===== src/rtl/ram_fifo_ctrl.sv =====
// ram_fifo_ctrl: FIFO controller driving both ports of an external registered-read
// dual-port RAM. Words are prefetched into a 2-entry output buffer so the read side
// is show-ahead and both sides can move one word per cycle.

module ram_fifo_ctrl #(
  parameter int DATA_W = 8,
  parameter int DEPTH  = 8,
  parameter int ADDR_W = $clog2(DEPTH)
) (
  input  logic              clk,
  input  logic              rst,
  input  logic              i_wr_valid,
  output logic              o_wr_ready,
  input  logic [DATA_W-1:0] i_wr_data,
  output logic              o_rd_valid,
  input  logic              i_rd_ready,
  output logic [DATA_W-1:0] o_rd_data,
  output logic [ADDR_W+1:0] o_count,
  output logic              o_ram_wren,
  output logic [ADDR_W-1:0] o_ram_waddr,
  output logic [DATA_W-1:0] o_ram_wdata,
  output logic [ADDR_W-1:0] o_ram_raddr,
  input  logic [DATA_W-1:0] i_ram_rdata
);

  localparam int PTR_W = ADDR_W + 1;
  localparam int CNT_W = ADDR_W + 2;

  logic [PTR_W-1:0]  wptr_q, wptr_d;
  logic [PTR_W-1:0]  rptr_q, rptr_d;
  logic              inflight_q, inflight_d;
  logic [1:0]        buf_cnt_q, buf_cnt_d;
  logic [DATA_W-1:0] buf0_q, buf0_d;    // head of the output buffer
  logic [DATA_W-1:0] buf1_q, buf1_d;
  logic              rdy_q, rdy_d;      // holds o_wr_ready low until the first clock after reset

  logic [PTR_W-1:0]  ram_cnt;
  logic              full;
  logic              push;
  logic              pop;
  logic              fetch;
  logic [1:0]        keep_cnt;          // buffer entries left after this cycle's pop
  logic [2:0]        occ;               // buffer + in-flight words after this cycle's pop

  // Handshakes, fetch decision and next-state computation for pointers and buffer.
  always_comb begin
    ram_cnt     = wptr_q - rptr_q;
    full        = (ram_cnt == PTR_W'(DEPTH));
    o_wr_ready  = rdy_q & ~full;
    push        = i_wr_valid & o_wr_ready;
    o_rd_valid  = (buf_cnt_q != 2'd0);
    o_rd_data   = buf0_q;
    pop         = o_rd_valid & i_rd_ready;
    keep_cnt    = buf_cnt_q - {1'b0, pop};
    occ         = {1'b0, keep_cnt} + {2'b00, inflight_q};
    // Only fetch when the landing slot is guaranteed free next edge.
    fetch       = (ram_cnt != {PTR_W{1'b0}}) & (occ < 3'd2);

    o_ram_wren  = push;
    o_ram_waddr = wptr_q[ADDR_W-1:0];
    o_ram_wdata = i_wr_data;
    o_ram_raddr = rptr_q[ADDR_W-1:0];
    o_count     = CNT_W'(ram_cnt) + CNT_W'(inflight_q) + CNT_W'(buf_cnt_q);

    rdy_d      = 1'b1;
    inflight_d = fetch;

    if (push) begin
      wptr_d = wptr_q + {{(PTR_W-1){1'b0}}, 1'b1};
    end else begin
      wptr_d = wptr_q;
    end

    if (fetch) begin
      rptr_d = rptr_q + {{(PTR_W-1){1'b0}}, 1'b1};
    end else begin
      rptr_d = rptr_q;
    end

    // Pop shifts the second entry to the head; a landing word then goes to the first free slot.
    buf1_d = buf1_q;
    if (pop) begin
      buf0_d = buf1_q;
    end else begin
      buf0_d = buf0_q;
    end

    if (inflight_q) begin
      case (keep_cnt)
        2'd0:    buf0_d = i_ram_rdata;
        2'd1:    buf1_d = i_ram_rdata;
        default: buf1_d = buf1_q;       // unreachable by the fetch rule; flagged by the checker
      endcase
    end else begin
      buf1_d = buf1_d;
    end

    buf_cnt_d = keep_cnt + {1'b0, inflight_q};
  end

  // State registers with asynchronous reset that discards every stored word.
  always_ff @(posedge clk or posedge rst) begin
    if (rst) begin
      wptr_q     <= {PTR_W{1'b0}};
      rptr_q     <= {PTR_W{1'b0}};
      inflight_q <= 1'b0;
      buf_cnt_q  <= 2'd0;
      buf0_q     <= {DATA_W{1'b0}};
      buf1_q     <= {DATA_W{1'b0}};
      rdy_q      <= 1'b0;
    end else begin
      wptr_q     <= wptr_d;
      rptr_q     <= rptr_d;
      inflight_q <= inflight_d;
      buf_cnt_q  <= buf_cnt_d;
      buf0_q     <= buf0_d;
      buf1_q     <= buf1_d;
      rdy_q      <= rdy_d;
    end
  end

  ram_fifo_ctrl_chk u_chk (
    .clk      (clk),
    .rst      (rst),
    .inflight (inflight_q),
    .buf_cnt  (buf_cnt_q),
    .pop      (pop),
    .wren     (o_ram_wren),
    .full     (full)
  );

endmodule

// Invariant checker for the controller's internal state.
module ram_fifo_ctrl_chk (
  input logic       clk,
  input logic       rst,
  input logic       inflight,
  input logic [1:0] buf_cnt,
  input logic       pop,
  input logic       wren,
  input logic       full
);

  a_no_overflow: assert property (@(posedge clk) disable iff (rst)
    !(inflight && (buf_cnt == 2'd2) && !pop))
    else $error("landing into a full output buffer");

  a_no_write_full: assert property (@(posedge clk) disable iff (rst)
    !(wren && full))
    else $error("RAM write while full");

  a_buf_cnt_range: assert property (@(posedge clk) disable iff (rst)
    (buf_cnt != 2'd3))
    else $error("output buffer count out of range");

endmodule


===== config.mk =====
export PLATFORM = asap7
export DESIGN_NAME = ram_fifo_ctrl
export DESIGN_NICKNAME = d
export VERILOG_FILES = /design/src/rtl/ram_fifo_ctrl.sv
export SDC_FILE = /design/constraint.sdc
export NUM_CORES = 1
export LEC_CHECK = 0
export ABC_CLOCK_PERIOD_IN_PS = 265
export CAP_MARGIN = 20
export CORE_ASPECT_RATIO = 0.75
export CORE_MARGIN = 1.5
export CORE_UTILIZATION = 40
export CORNER = BC
export CTS_CLUSTER_SIZE = 25
export DETAILED_ROUTE_END_ITERATION = 8
export DONT_BUFFER_PORTS = 1
export GPL_ROUTABILITY_DRIVEN = 0
export GPL_TIMING_DRIVEN = 0
export MAX_ROUTING_LAYER = M5
export PLACE_DENSITY = 0.56
export SKIP_LAST_GASP = 1
export SLEW_MARGIN = 20
export SYNTH_ARGS = -nofsm -noshare
export SYNTH_HDL_FRONTEND = slang
export SYNTH_SLANG_ARGS = --single-unit
export TNS_END_PERCENT = 10

===== constraint.sdc =====
# times in ps, capacitances in fF
create_clock -name clk -period 265 [get_ports clk]
set_input_delay 26.5 -clock clk [delete_from_list [all_inputs] [get_ports clk]]
set_output_delay 26.5 -clock clk [all_outputs]
set_load 0.5 [all_outputs]

===== asap7_excerpts/config.mk =====
# Excerpt of asap7/config.mk
# The design's config.mk overrides what is set with ?=.
export DONT_USE_CELLS          = *x1p*_ASAP7* *xp*_ASAP7*
export DONT_USE_CELLS          += SDF* ICG*
export IO_PLACER_H             ?= M4
export IO_PLACER_V             ?= M5
export PLACE_DENSITY ?= 0.60
export MIN_ROUTING_LAYER       ?= M2
export MIN_CLK_ROUTING_LAYER   ?= M4
export MAX_ROUTING_LAYER       ?= M7

===== asap7_excerpts/tech.lef =====
# Excerpt of asap7/lef/asap7_tech_1x_201209.lef
LAYER M2
  TYPE ROUTING ;
  DIRECTION HORIZONTAL ;
  WIDTH 0.018 ;
  PITCH 0.045 0.036 ;
END M2
LAYER M3
  TYPE ROUTING ;
  DIRECTION VERTICAL ;
  PITCH 0.036 ;
  WIDTH 0.018 ;
END M3
LAYER M4
  TYPE ROUTING ;
  DIRECTION HORIZONTAL ;
  PITCH 0.048 ;
  WIDTH 0.024 ;
END M4
LAYER M5
  TYPE ROUTING ;
  DIRECTION VERTICAL ;
  PITCH 0.048 ;
  WIDTH 0.024 ;
END M5
LAYER M6
  TYPE ROUTING ;
  DIRECTION HORIZONTAL ;
  PITCH 0.064 ;
  WIDTH 0.032 ;
END M6
LAYER M7
  TYPE ROUTING ;
  DIRECTION VERTICAL ;
  PITCH 0.064 ;
  WIDTH 0.032 ;
  TYPE ROUTING ;
  DIRECTION VERTICAL ;
END M7
# Excerpt of asap7/lef/asap7sc7p5t_28_R_1x_220121a.lef
SITE asap7sc7p5t
  CLASS CORE ;
  SIZE 0.054 BY 0.270 ;
END asap7sc7p5t

===== asap7_excerpts/setRC.tcl =====
# Excerpt of asap7/setRC.tcl
# kohm/um and fF/um, for estimates until the routed wires are extracted.
set_layer_rc -layer M2 -resistance 4.62311E-02 -capacitance 1.84542E-01
set_layer_rc -layer M3 -resistance 3.63251E-02 -capacitance 1.53955E-01
set_layer_rc -layer M4 -resistance 2.03083E-02 -capacitance 1.89434E-01
set_layer_rc -layer M5 -resistance 1.93005E-02 -capacitance 1.71593E-01
set_layer_rc -layer M6 -resistance 1.18619E-02 -capacitance 1.76146E-01
set_layer_rc -layer M7 -resistance 1.25311E-02 -capacitance 1.47030E-01
set_wire_rc -signal -resistance 3.23151E-02 -capacitance 1.73323E-01
set_wire_rc -clock -resistance 5.13971E-02 -capacitance 1.44549E-01

===== asap7_excerpts/cells.lib =====
/* An excerpt, not the whole library; the values are those that the flow read. Cells: for some kinds
   of gate, the type with the most total area after synthesis (run 1). It also covers part of the
   worst setup path after synthesis (run 1). Some of that path's arcs have their delay table, with
   only the index points near the path's slews and loads. Of an arc's conditions, only those that
   set its delay on the path are kept. The other tables are samples, cut to their first index
   points. Units and nominal conditions, the same in each file, are given once. Other cells,
   attributes and tables are omitted. */
/* asap7/lib/NLDM/asap7sc7p5t_AO_RVT_FF_nldm_211120.lib.gz */
library (asap7sc7p5t_AO_RVT_FF_nldm_211120) {
  delay_model : table_lookup;
  capacitive_load_unit (1,ff);
  leakage_power_unit : "1pW";
  time_unit : "1ps";
  voltage_unit : "1V";
  input_threshold_pct_fall : 50;
  input_threshold_pct_rise : 50;
  nom_temperature : 0;
  nom_voltage : 0.77;
  output_threshold_pct_fall : 50;
  output_threshold_pct_rise : 50;
  slew_lower_threshold_pct_fall : 10;
  slew_lower_threshold_pct_rise : 10;
  slew_upper_threshold_pct_fall : 90;
  slew_upper_threshold_pct_rise : 90;
  operating_conditions (PVT_0P77V_0C) {
    process : 1;
    temperature : 0;
    voltage : 0.77;
  }
  cell (AO221x1_ASAP7_75t_R) {
    area : 0.1458;
    leakage_power () {
      value : 77.6341;
    }
    pin (Y) {
      direction : output;
      function : "(A1 * A2) + (B1 * B2) + (C)";
    }
    pin (A1) {
      direction : input;
      capacitance : 0.524398;
    }
    pin (A2) {
      direction : input;
      capacitance : 0.490212;
    }
    pin (B1) {
      direction : input;
      capacitance : 0.570435;
    }
    pin (B2) {
      direction : input;
      capacitance : 0.537586;
    }
    pin (C) {
      direction : input;
      capacitance : 0.534412;
    }
  }
}
/* asap7/lib/NLDM/asap7sc7p5t_INVBUF_RVT_FF_nldm_220122.lib.gz */
library (asap7sc7p5t_INVBUF_RVT_FF_nldm_211120) {
  lu_table_template (delay_template_7x7_x1) {
    variable_1 : input_net_transition;
    variable_2 : total_output_net_capacitance;
  }
  power_lut_template (power_template_7x7_x1) {
    variable_1 : input_transition_time;
    variable_2 : total_output_net_capacitance;
  }
  cell (BUFx2_ASAP7_75t_R) {
    area : 0.0729;
    leakage_power () {
      value : 86.9786;
    }
    pin (Y) {
      direction : output;
      function : "A";
      internal_power () {
        related_pin : "A";
        rise_power (power_template_7x7_x1) {
          index_1 ("5, 10");
          index_2 ("1.44, 2.88, 5.76");
          values ( \
            "0.225307, 0.235589, 0.246502", \
            "0.218563, 0.227516, 0.237905" \
          );
        }
      }
    }
    pin (A) {
      direction : input;
      capacitance : 0.577042;
    }
  }
  cell (INVx1_ASAP7_75t_R) {
    area : 0.04374;
    pin (Y) {
      direction : output;
      function : "!A";
      timing () {
        related_pin : "A";
        timing_sense : negative_unate;
        timing_type : combinational;
        cell_rise (delay_template_7x7_x1) {
          index_1 ("20, 40");
          index_2 ("0.72, 1.44, 2.88");
          values ( \
            "8.68634, 11.5546, 16.0743", \
            "11.5826, 15.3862, 21.4407" \
          );
        }
      }
    }
    pin (A) {
      direction : input;
      capacitance : 0.683716;
    }
  }
}
/* asap7/lib/NLDM/asap7sc7p5t_SIMPLE_RVT_FF_nldm_211120.lib.gz */
library (asap7sc7p5t_SIMPLE_RVT_FF_nldm_250407) {
  lu_table_template (delay_template_7x7) {
    variable_1 : input_net_transition;
    variable_2 : total_output_net_capacitance;
  }
  cell (AND2x2_ASAP7_75t_R) {
    area : 0.08748;
    pin (Y) {
      direction : output;
      function : "(A * B)";
      timing () {
        related_pin : "A";
        timing_sense : positive_unate;
        timing_type : combinational;
        cell_rise (delay_template_7x7) {
          index_1 ("10, 20, 40");
          index_2 ("1.44, 2.88, 5.76");
          values ( \
            "15.6383, 18.1461, 22.4705", \
            "17.3846, 19.9057, 24.2429", \
            "19.8962, 22.4671, 26.8813" \
          );
        }
      }
    }
    pin (A) {
      direction : input;
      capacitance : 0.565527;
    }
    pin (B) {
      direction : input;
      capacitance : 0.577011;
    }
  }
  cell (FAx1_ASAP7_75t_R) {
    area : 0.20412;
    pin (CON) {
      direction : output;
      function : "(!A * !B) + (!A * !CI) + (!B * !CI)";
      timing () {
        related_pin : "CI";
        timing_sense : negative_unate;
        timing_type : combinational;
        when : "(!A * B)";
        cell_rise (delay_template_7x7) {
          index_1 ("10, 20");
          index_2 ("0.72, 1.44, 2.88");
          values ( \
            "14.9002, 18.8075, 26.4331", \
            "17.9819, 21.8717, 29.5052" \
          );
        }
      }
    }
    pin (SN) {
      direction : output;
      function : "(A * B * !CI) + (A * !B * CI) + (!A * B * CI) + (!A * !B * !CI)";
    }
    pin (A) {
      direction : input;
      capacitance : 2.04328;
    }
    pin (B) {
      direction : input;
      capacitance : 2.24198;
    }
    pin (CI) {
      direction : input;
      capacitance : 1.65129;
    }
  }
  cell (NOR2x1_ASAP7_75t_R) {
    area : 0.08748;
    pin (Y) {
      direction : output;
      function : "(!A * !B)";
      timing () {
        related_pin : "A";
        timing_sense : negative_unate;
        timing_type : combinational;
        cell_fall (delay_template_7x7) {
          index_1 ("10, 20, 40");
          index_2 ("1.44, 2.88, 5.76");
          values ( \
            "10.2766, 13.7406, 20.5226", \
            "13.0528, 16.8839, 23.7075", \
            "16.8677, 21.8466, 29.9675" \
          );
        }
      }
    }
    pin (A) {
      direction : input;
      capacitance : 1.08944;
    }
    pin (B) {
      direction : input;
      capacitance : 1.10419;
    }
  }
  cell (OR3x2_ASAP7_75t_R) {
    area : 0.10206;
    pin (Y) {
      direction : output;
      function : "(A) + (B) + (C)";
      timing () {
        related_pin : "C";
        timing_sense : positive_unate;
        timing_type : combinational;
        cell_fall (delay_template_7x7) {
          index_1 ("10, 20");
          index_2 ("1.44, 2.88");
          values ( \
            "25.3237, 28.2422", \
            "27.023, 29.9376" \
          );
        }
      }
    }
    pin (A) {
      direction : input;
      capacitance : 0.654571;
    }
    pin (B) {
      direction : input;
      capacitance : 0.613134;
    }
    pin (C) {
      direction : input;
      capacitance : 0.643408;
    }
  }
  cell (XNOR2x2_ASAP7_75t_R) {
    area : 0.16038;
    pin (Y) {
      direction : output;
      function : "(A * B) + (!A * !B)";
      timing () {
        related_pin : "B";
        timing_sense : non_unate;
        timing_type : combinational;
        cell_rise (delay_template_7x7) {
          index_1 ("5, 10");
          index_2 ("2.88, 5.76, 11.52");
          values ( \
            "22.5535, 26.6155, 34.3538", \
            "24.0141, 28.081, 35.8203" \
          );
        }
      }
    }
    pin (A) {
      direction : input;
      capacitance : 1.08224;
    }
    pin (B) {
      direction : input;
      capacitance : 1.01434;
    }
  }
}
/* asap7/lib/NLDM/asap7sc7p5t_SEQ_RVT_FF_nldm_220123.lib */
library (asap7sc7p5t_SEQ_RVT_FF_nldm_220123) {
  power_lut_template (passive_power_template_7x1) {
    variable_1 : input_transition_time;
  }
  cell (DFFASRHQNx1_ASAP7_75t_R) {
    area : 0.37908;
    leakage_power () {
      value : 190.671;
    }
    pin (QN) {
      direction : output;
      function : "IQN";
    }
    pin (CLK) {
      direction : input;
      capacitance : 0.503152;
      internal_power () {
        when : "(!D * !RESETN * !SETN * !QN)";
        rise_power (passive_power_template_7x1) {
          index_1 ("5, 10, 20");
          values ( \
            "0.3345, 0.32966, 0.324972" \
          );
        }
      }
    }
    pin (D) {
      direction : input;
      capacitance : 0.623429;
    }
    pin (RESETN) {
      direction : input;
      capacitance : 0.802909;
    }
    pin (SETN) {
      direction : input;
      capacitance : 1.16446;
    }
    ff (IQN,IQNN) {
      clear : "!SETN";
      clocked_on : "CLK";
      next_state : "!D";
      preset : "!RESETN";
    }
  }
}

# Use of the excerpt's cells after synthesis (run 1)
[synth_cells_by_type] cell_type="DFFASRHQNx1" count=28 total_area_um2=10.614
[synth_cells_by_type] cell_type="BUFx2" count=19 total_area_um2=1.385
[synth_cells_by_type] cell_type="AO221x1" count=8 total_area_um2=1.166
[synth_cells_by_type] cell_type="INVx1" count=26 total_area_um2=1.137
[synth_cells_by_type] cell_type="NOR2x1" count=13 total_area_um2=1.137
[synth_cells_by_type] cell_type="XNOR2x2" count=7 total_area_um2=1.123
[synth_cells_by_type] cell_type="FAx1" count=3 total_area_um2=0.612
[synth_cells_by_type] cell_type="AND2x2" count=5 total_area_um2=0.437
[synth_cells_by_type] cell_type="OR3x2" count=1 total_area_um2=0.102
[synth_cells_by_type] cell_type="types not in the excerpt (19)" count=53 total_area_um2=5.876
[synth_cells_by_type] cell_type="all cells" count=163 total_area_um2=23.590

# Slew, load and delay along the worst setup path after synthesis (run 1)
# OpenSTA, ideal clock, no wires.
[synth_path_start] kind="flip-flop to flip-flop" launch_clock_arrival_ps=0.0
[synth_arcs] cell_type="DFFASRHQNx1" arc="CLK -> QN" edges="rise -> fall" in_slew_ps=0.0 fanout=6 load_fF=4.64 cell_delay_ps=51.1 t_out_ps=51.1
[synth_arcs] cell_type="INVx1" arc="A -> Y" edges="fall -> rise" in_slew_ps=35.1 fanout=2 load_fF=1.14 cell_delay_ps=13.0 t_out_ps=64.1
[synth_arcs] cell_type="AND2x2" arc="A -> Y" edges="rise -> rise" in_slew_ps=15.6 fanout=2 load_fF=1.65 cell_delay_ps=17.0 t_out_ps=81.0
[synth_arcs] cell_type="INVx1" arc="A -> Y" edges="rise -> fall" in_slew_ps=9.8 fanout=1 load_fF=1.65 cell_delay_ps=8.4 t_out_ps=89.4
[synth_arcs] cell_type="FAx1" arc="CI -> CON" edges="fall -> rise" in_slew_ps=10.5 fanout=1 load_fF=1.08 cell_delay_ps=17.0 t_out_ps=106.4
[synth_arcs] cell_type="XNOR2x2" arc="A -> Y" edges="rise -> fall" in_slew_ps=35.4 fanout=1 load_fF=0.92 cell_delay_ps=29.8 t_out_ps=136.2
[synth_arcs] cell_type="XNOR2x2" arc="B -> Y" edges="fall -> rise" in_slew_ps=7.8 fanout=5 load_fF=6.61 cell_delay_ps=28.6 t_out_ps=164.8
[synth_arcs] cell_type="NOR2x1" arc="A -> Y" edges="rise -> fall" in_slew_ps=24.1 fanout=2 load_fF=1.73 cell_delay_ps=14.6 t_out_ps=179.4
[synth_arcs] cell_type="AO21x2" arc="A2 -> Y" edges="fall -> fall" in_slew_ps=16.5 fanout=3 load_fF=2.64 cell_delay_ps=22.1 t_out_ps=201.5
[synth_arcs] cell_type="OR3x2" arc="C -> Y" edges="fall -> fall" in_slew_ps=11.2 fanout=2 load_fF=1.63 cell_delay_ps=25.9 t_out_ps=227.4
[synth_arcs] cell_type="XOR2x2" arc="B -> Y" edges="fall -> rise" in_slew_ps=11.1 fanout=1 load_fF=0.62 cell_delay_ps=24.2 t_out_ps=251.6
[synth_capture] arrival_ps=251.6 required_time_ps=250.3 slack_ps=-1.3

==> results.toml, run 1 <==
[run_status]
result_of_the_run = "complete, but fails checks"
violations = "negative setup slack"

[critical_path]
type_of_origin_of_the_critical_path = "flop"
critPathMaxFanout = 3
timing.critical_path.required_ps = 239
cp.arrival_ps = 241
critical_path_class = "flop to output port"
critPathCaptureType = "output port"

[drt]
routed-wl-m3_um = 206
routed_wl_per_cell_um = 1.75
m2Wirelength_um = 199
drt_first_iter_violations = 77
detail_route.first_pass.iterations = 3
drt_drc_violations_left = 0
detail_route.vias_per_cell = 5.86
m4_wirelength_um = 43
routed_wirelength_um = 476
route.vias.total = 1594
route.antenna.remaining_nets = 0

[clocking]
clock_latency_on_the_worst_skew_pair_ps = 38
numCtsBuffers = 3
cts_root_buffer = "BUFx2"
cts.clk_slew.worst_paths_ps = 34
tritoncts_num_sinks = 28
cts-root-to-sink-buffers = 2
htree_levels = 1
tritoncts = "done"

[global_routing]
pin_count_of_the_biggest_net_entering_global_routing = 29
all_layer_gr_usage_pct = 6.57
grt_first_pass_wirelength_um = 728
grt_pass1_vias = 1530
global_route.overflow_total = 0

[sta]
finalSetupViolations = 3
timing_worst_slew_pin_value_ps = 178
worst_clock_skew_ps = 3.80
maximum_frequency_from_static_timing_analysis_mhz = 3730
final.hold.worst_slack_ps = 1.85
min_period_over_period_pct = 101
slew_headroom_pct = 44.3
timing.setup.tns_ps = -4.41
rsz0062_at_grt = "yes"
report.final.slew_viol_count = 0
report.final.hold_viol_count = 0
setup_slack_ps = -2.88
fin_crit_ps = 268

[logic_synthesis]
share_of_async_settable_or_async_resettable_flops_after_synthesis_pct = 100
synth_seq_cells = 28
syn_area_um2 = 23.6
synth_compound_area_share_pct = 15.2
synth_area_per_cell_um2 = 0.145
post_synth_inst_count = 163
synthAdderAreaFrac_pct = 2.60
synth_xor_area_share_pct = 10.3
synth_comb_area_leader = "simple AND/OR/NAND/NOR gates"
netlist.area_leader.share_pct = 45.0
seq_area_frac_synth_pct = 45.0
yosys_warnings = 1
ys_dominant_reg_cell = "DFFASRHQNx1"
yosys_top_cell_by_area = "DFFASRHQNx1"
synth-simple-area-share_pct = 15.3
yosys-top-cells-area = "DFFASRHQNx1 45%, BUFx2 5.9%, AO221x1 4.9%"
yosys.cell_types.count = 28

[floorplanning]
number_of_standard_cell_rows_in_the_floorplan = 24
core-area_um2 = 57.0
initial_core_util_pct = 41.4
dieArea_um2 = 115
floorplan.die.width_um = 11.9
ios = 50
die_height_um = 9.65

[placement]
numPlacedInstances = 239
dpl.hpwl_um = 347
io_buffers = 0

[final_layout]
fin_nets = 248
area_growth_pct = 22.2
layout-drive-gt1-share_pct = 39.7
antennaDiodeCount = 0
fillerInstances = 289
post_layout_nonfiller_instances = 272

[flow_run]
max_cap_violations = 0

[min_path]
worst_hold_path_type = "input pin to flop"
## cell usage after synthesis (3+ instances only)
| library cell | instances |
|---|---|
| AND2x2 | 5 |
| INVx2 | 3 |
| AO221x1 | 8 |
| OA21x2 | 9 |
| XOR2x2 | 6 |
| AO21x1 | 4 |
| INVx1 | 26 |
| NAND2x1 | 10 |
| NOR2x1 | 13 |
| BUFx2 | 19 |
| DFFASRHQNx1 | 28 |
| FAx1 | 3 |
| XNOR2x2 | 7 |
| AOI21x1 | 3 |
## final timing paths
path | slack (ps) | cells after the start | to | startpoint
worst max register to register | 3 | 10 | rptr_q[3] | rptr_q[0]
min in group asynchronous | 16 | 1 | wptr_q[3] | rst
worst min register to register | 50 | 2 | buf1_q[1] | buf1_q[1]
max in group asynchronous | 219 | 1 | o_rd_data[1] | rst
worst min-delay path | 2 | 2 | o_rd_data[7] | i_ram_rdata[7]
worst max-delay path | -3 | 7 | o_count[3] | rptr_q[0]
## worst max-delay path, cell delays in order, from the launching register on
cell	delay [ps]
DFFASRHQNx1	48
INVx1	11
AND2x2	18
INVx2	7
FAx1	44
FAx1	38
AND3x1	26
NOR2x1	9
## stage by stage
stage	util, %	setup slack (ps)	instance area (um^2)
2_1_floorplan	-	0.150	24.8
3_3_place_gp	46.0	-11.0	26.2
3_5_place_dp	46.0	-12.0	26.2
4_1_cts	49.6	-8.31	28.3
5_1_grt	50.5	-13.6	28.8
6_report	50.5	-2.88	28.8
## cell type report
class	count	area, um^2	share of cell area (%)
multi-input combinational	86	10.2	35.5
clock buffer	4	0.394	1.37
sequential	28	10.6	36.8
timing repair buffer	29	2.20	7.64
tap	48	1.40	4.86
buffer	19	1.39	4.81
tie	29	1.27	4.40
inverter	29	1.33	4.60
## layer usage
metal / share of wire [%] / global-route usage (%)
M7: 0 / -
M2: 42 / 12.3
M5: 5.9 / 1.59
M4: 9.0 / 1.81
M6: 0 / -
M3: 43 / 9.02
## cells by family (layout without fill, tap and decap cells)
logic type / count (synthesis) / after routing
xor gates and xnor gates: 15 / 15
buffers and inverters: 48 / 81
other: 1 / 29
AOI/OAI and AO/OA: 30 / 30
adders and majority gates: 3 / 3
and+or+nand+nor: 38 / 38
DFF: 28 / 28
## state kept, by name, summed over array words and instances (netlist names)
| name | flops |
|---|---|
| o_rd_data | 8 |
| buf_cnt_q | 2 |
| wptr_q | 4 |
| rdy_q | 1 |
| rptr_q | 4 |
| inflight_q | 1 |
| buf1_q | 8 |
## layout by cell type, fill, tap and decap left out, types with 3 or more instances in the layout
master,instances
XNOR2x2,7
OA21x2,9
AOI21x1,3
AO221x1,8
NOR2x1,13
AND2x2,5
BUFx3,6
NAND2x1,10
INVx2,4
AO21x1,4
XOR2x2,6
INVx1,25
FAx1,3
BUFx2,45
DFFASRHQNx1,28
TIEHIx1,29
## repair_timing
item                                    CTS  global route
setup buffers                             6             0
endpoints found under the hold margin    17             7
pin swaps                                 4             1
resized for setup                         1             0
endpoints found under the setup margin    8             6
hold buffers                             16             7
Power of run 1 is not shown: default switching activity piles up to over one toggle a cycle in this logic, so the estimate is an artifact.
==> run 2, diff against run 1 <==
- CORE_ASPECT_RATIO: 0.75 -> not set
- CORE_MARGIN: 1.5 -> 1.2
==> run 2 against run 1 <==
Net effect:
- the flow still finishes with violations (negative setup slack)
- first-iteration DRC count is 25% lower
- worst setup slack worse by 0.25 ps
- cell count is 3.3% higher
- highest routed layer unchanged
==> results.toml, run 2 (synthesis gave the netlist of run 1 again) <==
[critical_path]
critPathTopFamily = "adder cells"
rr_startpoint = "rptr_q[0]"
cp_common_cell = "FAx1"
cp.arrival_ps = 242
worst_setup_path_startpoint = "rptr_q[0]"
critPathMaxFanout = 3
slowest_delay_ps = 49
critical_path_class = "flop to output port"
setup.reg_to_reg.worst_slack_ps = 7
critical-path-slowest-cell = "DFFASRHQNx1"
type_of_origin_of_the_critical_path = "flop"
critPathCaptureType = "output port"
cells_along_the_critical_path = "INVx1 -> AND2x2 -> INVx2 -> FAx1 -> FAx1 -> AND3x1 -> NOR2x1"
cp.buffers_inverters = 2
timing.critical_path.required_ps = 239

[final_layout]
area_growth_pct = 23.5
fin_nets = 251
multi_input_comb_area_um2 = 10.2
most-common-layout-cells = "47 x BUFx2, 29 x TIEHIx1, 28 x DFFASRHQNx1"
leading_cell_type_in_the_layout_fill_and_taps_excluded = "BUFx2"
layout-drive-gt1-share_pct = 40.5
post_layout_nonfiller_instances = 281
layout.area.seq_um2 = 10.6
antennaDiodeCount = 0
fillerInstances = 302

[min_path]
worst_hold_path_type = "input pin to flop"
hold_path_startpoint = "i_wr_valid"

[drt]
routed-wl-m3_um = 203
drt_drc_violations_left = 0
routed_wirelength_um = 455
m4_wirelength_um = 33
routed_wl_per_cell_um = 1.62
drt_first_iter_violations = 58
route.vias.total = 1577
detail_route.first_pass.iterations = 4
route.antenna.remaining_nets = 0
detail_route.vias_per_cell = 5.61
m2Wirelength_um = 191

[placement]
io_buffers = 0
dpl.hpwl_um = 324
post-place-ws_ps = -12.0
numPlacedInstances = 245

[clocking]
cts.clk_slew.worst_paths_ps = 36
cts-root-to-sink-buffers = 2
tritoncts = "done"
tritoncts_num_sinks = 28
clock_latency_on_the_worst_skew_pair_ps = 39
numCtsBuffers = 3
htree_levels = 1
cts_root_buffer = "BUFx2"

[sta]
slew_headroom_pct = 44.7
finalSetupViolations = 3
report.final.slew_viol_count = 0
timing_worst_slew_pin_value_ps = 177
min_period_over_period_pct = 101
report.final.hold_viol_count = 0
fin_crit_ps = 268
rsz0062_at_grt = "yes"
worst_clock_skew_ps = 3.40
final.hold.worst_slack_ps = 4.50
setup_slack_ps = -3.14
maximum_frequency_from_static_timing_analysis_mhz = 3730

[run_status]
violations = "negative setup slack"
result_of_the_run = "complete, but fails checks"

[global_routing]
grt_first_pass_wirelength_um = 735
global_route.overflow_total = 0
grt_pass1_vias = 1635
all_layer_gr_usage_pct = 7.41
pin_count_of_the_biggest_net_entering_global_routing = 29

[floorplanning]
core-area_um2 = 55.5
number_of_standard_cell_rows_in_the_floorplan = 27
die_height_um = 10.1
ios = 50
dieArea_um2 = 102
floorplan.die.width_um = 10.1
initial_core_util_pct = 42.5

[flow_run]
max_cap_violations = 0
## run 2: final timing paths
check	endpoint	cells after the start
setup reg to reg	rptr_q[3]	10
min in group asynchronous	o_rd_data[0]	1
hold / removal	wptr_q[0]	3
hold reg to reg	o_rd_data[1]	2
max in group asynchronous	buf1_q[3]	1
setup / recovery	o_count[3]	7
## run 2: stage by stage
| stage | setup TNS, ps | util, % | instance area [um^2] |
|---|---|---|---|
| floorplan | 0 | - | 24.8 |
| global placement | -12.5 | 47.5 | 26.4 |
| detailed placement | -14.8 | 47.5 | 26.4 |
| CTS | -14.8 | 52.2 | 29.0 |
| global route | -55.3 | 52.5 | 29.1 |
| finish | -6.71 | 52.5 | 29.1 |
## run 2: cell type report
type	count	share of cell area, %
flip-flops and latches	28	36.4
multi-input cells	86	35.1
repair buffers	32	8.36
well taps	54	5.41
plain buffers	19	4.75
inverters	29	4.55
tie cells	29	4.35
clock buffers	3	0.751
clock inverters	1	0.250
## run 2: per-layer routing
layer	vias to the layer above	share of wire [%]	track usage [%]
M7	-	0	-
M6	0	0	-
M5	0	5.7	2.13
M4	24	7.3	1.33
M3	104	45	10.7
M2	856	42	13.7
M1	593	-	-
## run 2: worst reg2reg max path: stages (launching register included)
cell         delay [ps]
DFFASRHQNx1          49
INVx1                12
AND2x2               18
INVx2                 7
FAx1                 18
XNOR2x2              31
XNOR2x2              25
BUFx3                17
NOR3x2               12
OR5x1                36
XOR2x2               26
## run 2: repair_timing
item	CTS	global route
pin swaps	4	1
setup buffers	7	0
hold buffers	23	2
resized for setup	1	0
hold endpoints to repair	17	2
endpoints found under the setup margin	8	6
Power of run 2 is left out for the same reason.
==> run 3, diff against run 2 <==
- CELL_PAD_IN_SITES_DETAIL_PLACEMENT: not set -> 1
- CELL_PAD_IN_SITES_GLOBAL_PLACEMENT: not set -> 1
- PLACE_DENSITY: 0.56 -> 0.68
==> run 3 against run 2 <==
Net effect:
- first-iteration DRC count shrank 12%
- critical path type unchanged
- register-to-register slack about the same
- the run still ends with negative setup slack unresolved
- cell count is 0.36% higher
- flip-flop and latch count unchanged
- count of clock-buffer cells in the layout unchanged
- global-route usage is 0.75 points higher
==> results.toml, run 3 (synthesis gave the netlist of run 1 again) <==
[run_status]
result_of_the_run = "complete, but fails checks"
violations = "negative setup slack"

[critical_path]
cp.arrival_ps = 240
critPathCaptureType = "output port"
type_of_origin_of_the_critical_path = "flop"
slowest_delay_ps = 49
cp.buffers_inverters = 2
critical_path_class = "flop to output port"
timing.critical_path.required_ps = 239
critical-path-slowest-cell = "DFFASRHQNx1"
cells_along_the_critical_path = "INVx1 -> AND2x2 -> INVx2 -> FAx1 -> XNOR2x2 -> XNOR2x2 -> NOR2x1 -> AOI21x1 -> AND2x2"
critPathTopFamily = "XOR/XNOR gates"
critPathMaxFanout = 5

[drt]
detail_route.first_pass.iterations = 4
drt_first_iter_violations = 51
m2Wirelength_um = 196
detail_route.vias_per_cell = 5.76
route.vias.total = 1625
route.antenna.remaining_nets = 0
m4_wirelength_um = 35
routed_wirelength_um = 510
routed-wl-m3_um = 254
drt_drc_violations_left = 0
routed_wl_per_cell_um = 1.81

[floorplanning]
ios = 50
core-area_um2 = 55.5
die_height_um = 10.1
dieArea_um2 = 102
floorplan.die.width_um = 10.1
number_of_standard_cell_rows_in_the_floorplan = 27
initial_core_util_pct = 42.5

[global_routing]
grt_pass1_vias = 1654
all_layer_gr_usage_pct = 8.16
pin_count_of_the_biggest_net_entering_global_routing = 29
grt_first_pass_wirelength_um = 805
global_route.overflow_total = 0

[clocking]
cts-root-to-sink-buffers = 2
htree_levels = 1
numCtsBuffers = 3
cts_root_buffer = "BUFx2"
cts.clk_slew.worst_paths_ps = 36
clock_latency_on_the_worst_skew_pair_ps = 39
tritoncts = "done"
tritoncts_num_sinks = 28

[flow_run]
max_cap_violations = 0

[sta]
timing_worst_slew_pin_value_ps = 177
finalSetupViolations = 2
maximum_frequency_from_static_timing_analysis_mhz = 3750
worst_clock_skew_ps = 3.95
min_period_over_period_pct = 101
report.final.hold_viol_count = 0
fin_crit_ps = 267
slew_headroom_pct = 44.7
rsz0062_at_grt = "yes"
report.final.slew_viol_count = 0
setup_slack_ps = -1.56

[final_layout]
layout-drive-gt1-share_pct = 40.8
finalInstanceArea_um2 = 29.2
post_layout_nonfiller_instances = 282
area_growth_pct = 23.9
leading_cell_type_in_the_layout_fill_and_taps_excluded = "BUFx2"
fin_nets = 252
most-common-layout-cells = "47 x BUFx2, 29 x TIEHIx1, 28 x DFFASRHQNx1"
antennaDiodeCount = 0

[placement]
dpl.hpwl_um = 353
numPlacedInstances = 245
dpl-instance-area_um2 = 26.4
io_buffers = 0
post-place-ws_ps = -13.5

[min_path]
worst_hold_path_type = "input pin to flop"
## run 3: per-stage QoR
| stage | util, % | TNS (ps) | hold slack [ps] |
|---|---|---|---|
| global placement | 47.5 | -12.6 | 31.7 |
| global route | 52.6 | -29.2 | 1.70 |
| finish | 52.6 | -2.25 | 3.39 |
| detailed placement | 47.5 | -15.9 | 31.6 |
| CTS | 51.6 | -5.71 | 0.0722 |
| floorplan | - | 0 | 31.4 |
## run 3: area by class of cell
cell class              instances  area (um^2)
well taps                      54         1.57
tie cells                      29         1.27
fillers                       400         26.3
repair buffers                 33         2.52
clock buffers                   3        0.219
plain buffers                  19         1.39
flip-flops and latches         28         10.6
inverters                      29         1.33
multi-input cells              86         10.2
clock inverters                 1       0.0729
## run 3: metal layers
metal	GRT usage [%]	share of wire (%)
M3	13.1	50
M6	-	0
M4	1.98	6.9
M2	13.4	38
M5	1.88	4.5
M7	-	0
## run 3: repair_timing
| item | 4_1_cts | 5_1_grt |
|---|---|---|
| hold buffers | 17 | 8 |
| resized for setup | 1 | 0 |
| hold endpoints to repair | 17 | 8 |
| setup buffers | 8 | 0 |
| setup endpoints to repair | 8 | 5 |
| pin swaps | 6 | 1 |
## run 3: tightest hold or removal path, stage by stage
cell     delay, ps
BUFx2           10
AND2x2          15
XNOR2x1          7
## run 3: final timing paths
| check | from | to | slack [ps] | cells after the start |
|---|---|---|---|---|
| worst min-delay path | i_wr_valid | wptr_q[0] | 3 | 3 |
| worst max-delay path | rptr_q[0] | o_ram_wren | -2 | 9 |
| min in group asynchronous | rst | buf1_q[4] | 15 | 1 |
| worst max register to register | rptr_q[0] | rptr_q[3] | 7 | 10 |
| worst min register to register | buf1_q[6] | o_rd_data[6] | 53 | 2 |
| max in group asynchronous | rst | buf1_q[6] | 221 | 1 |
Power of run 3 is left out for the same reason.
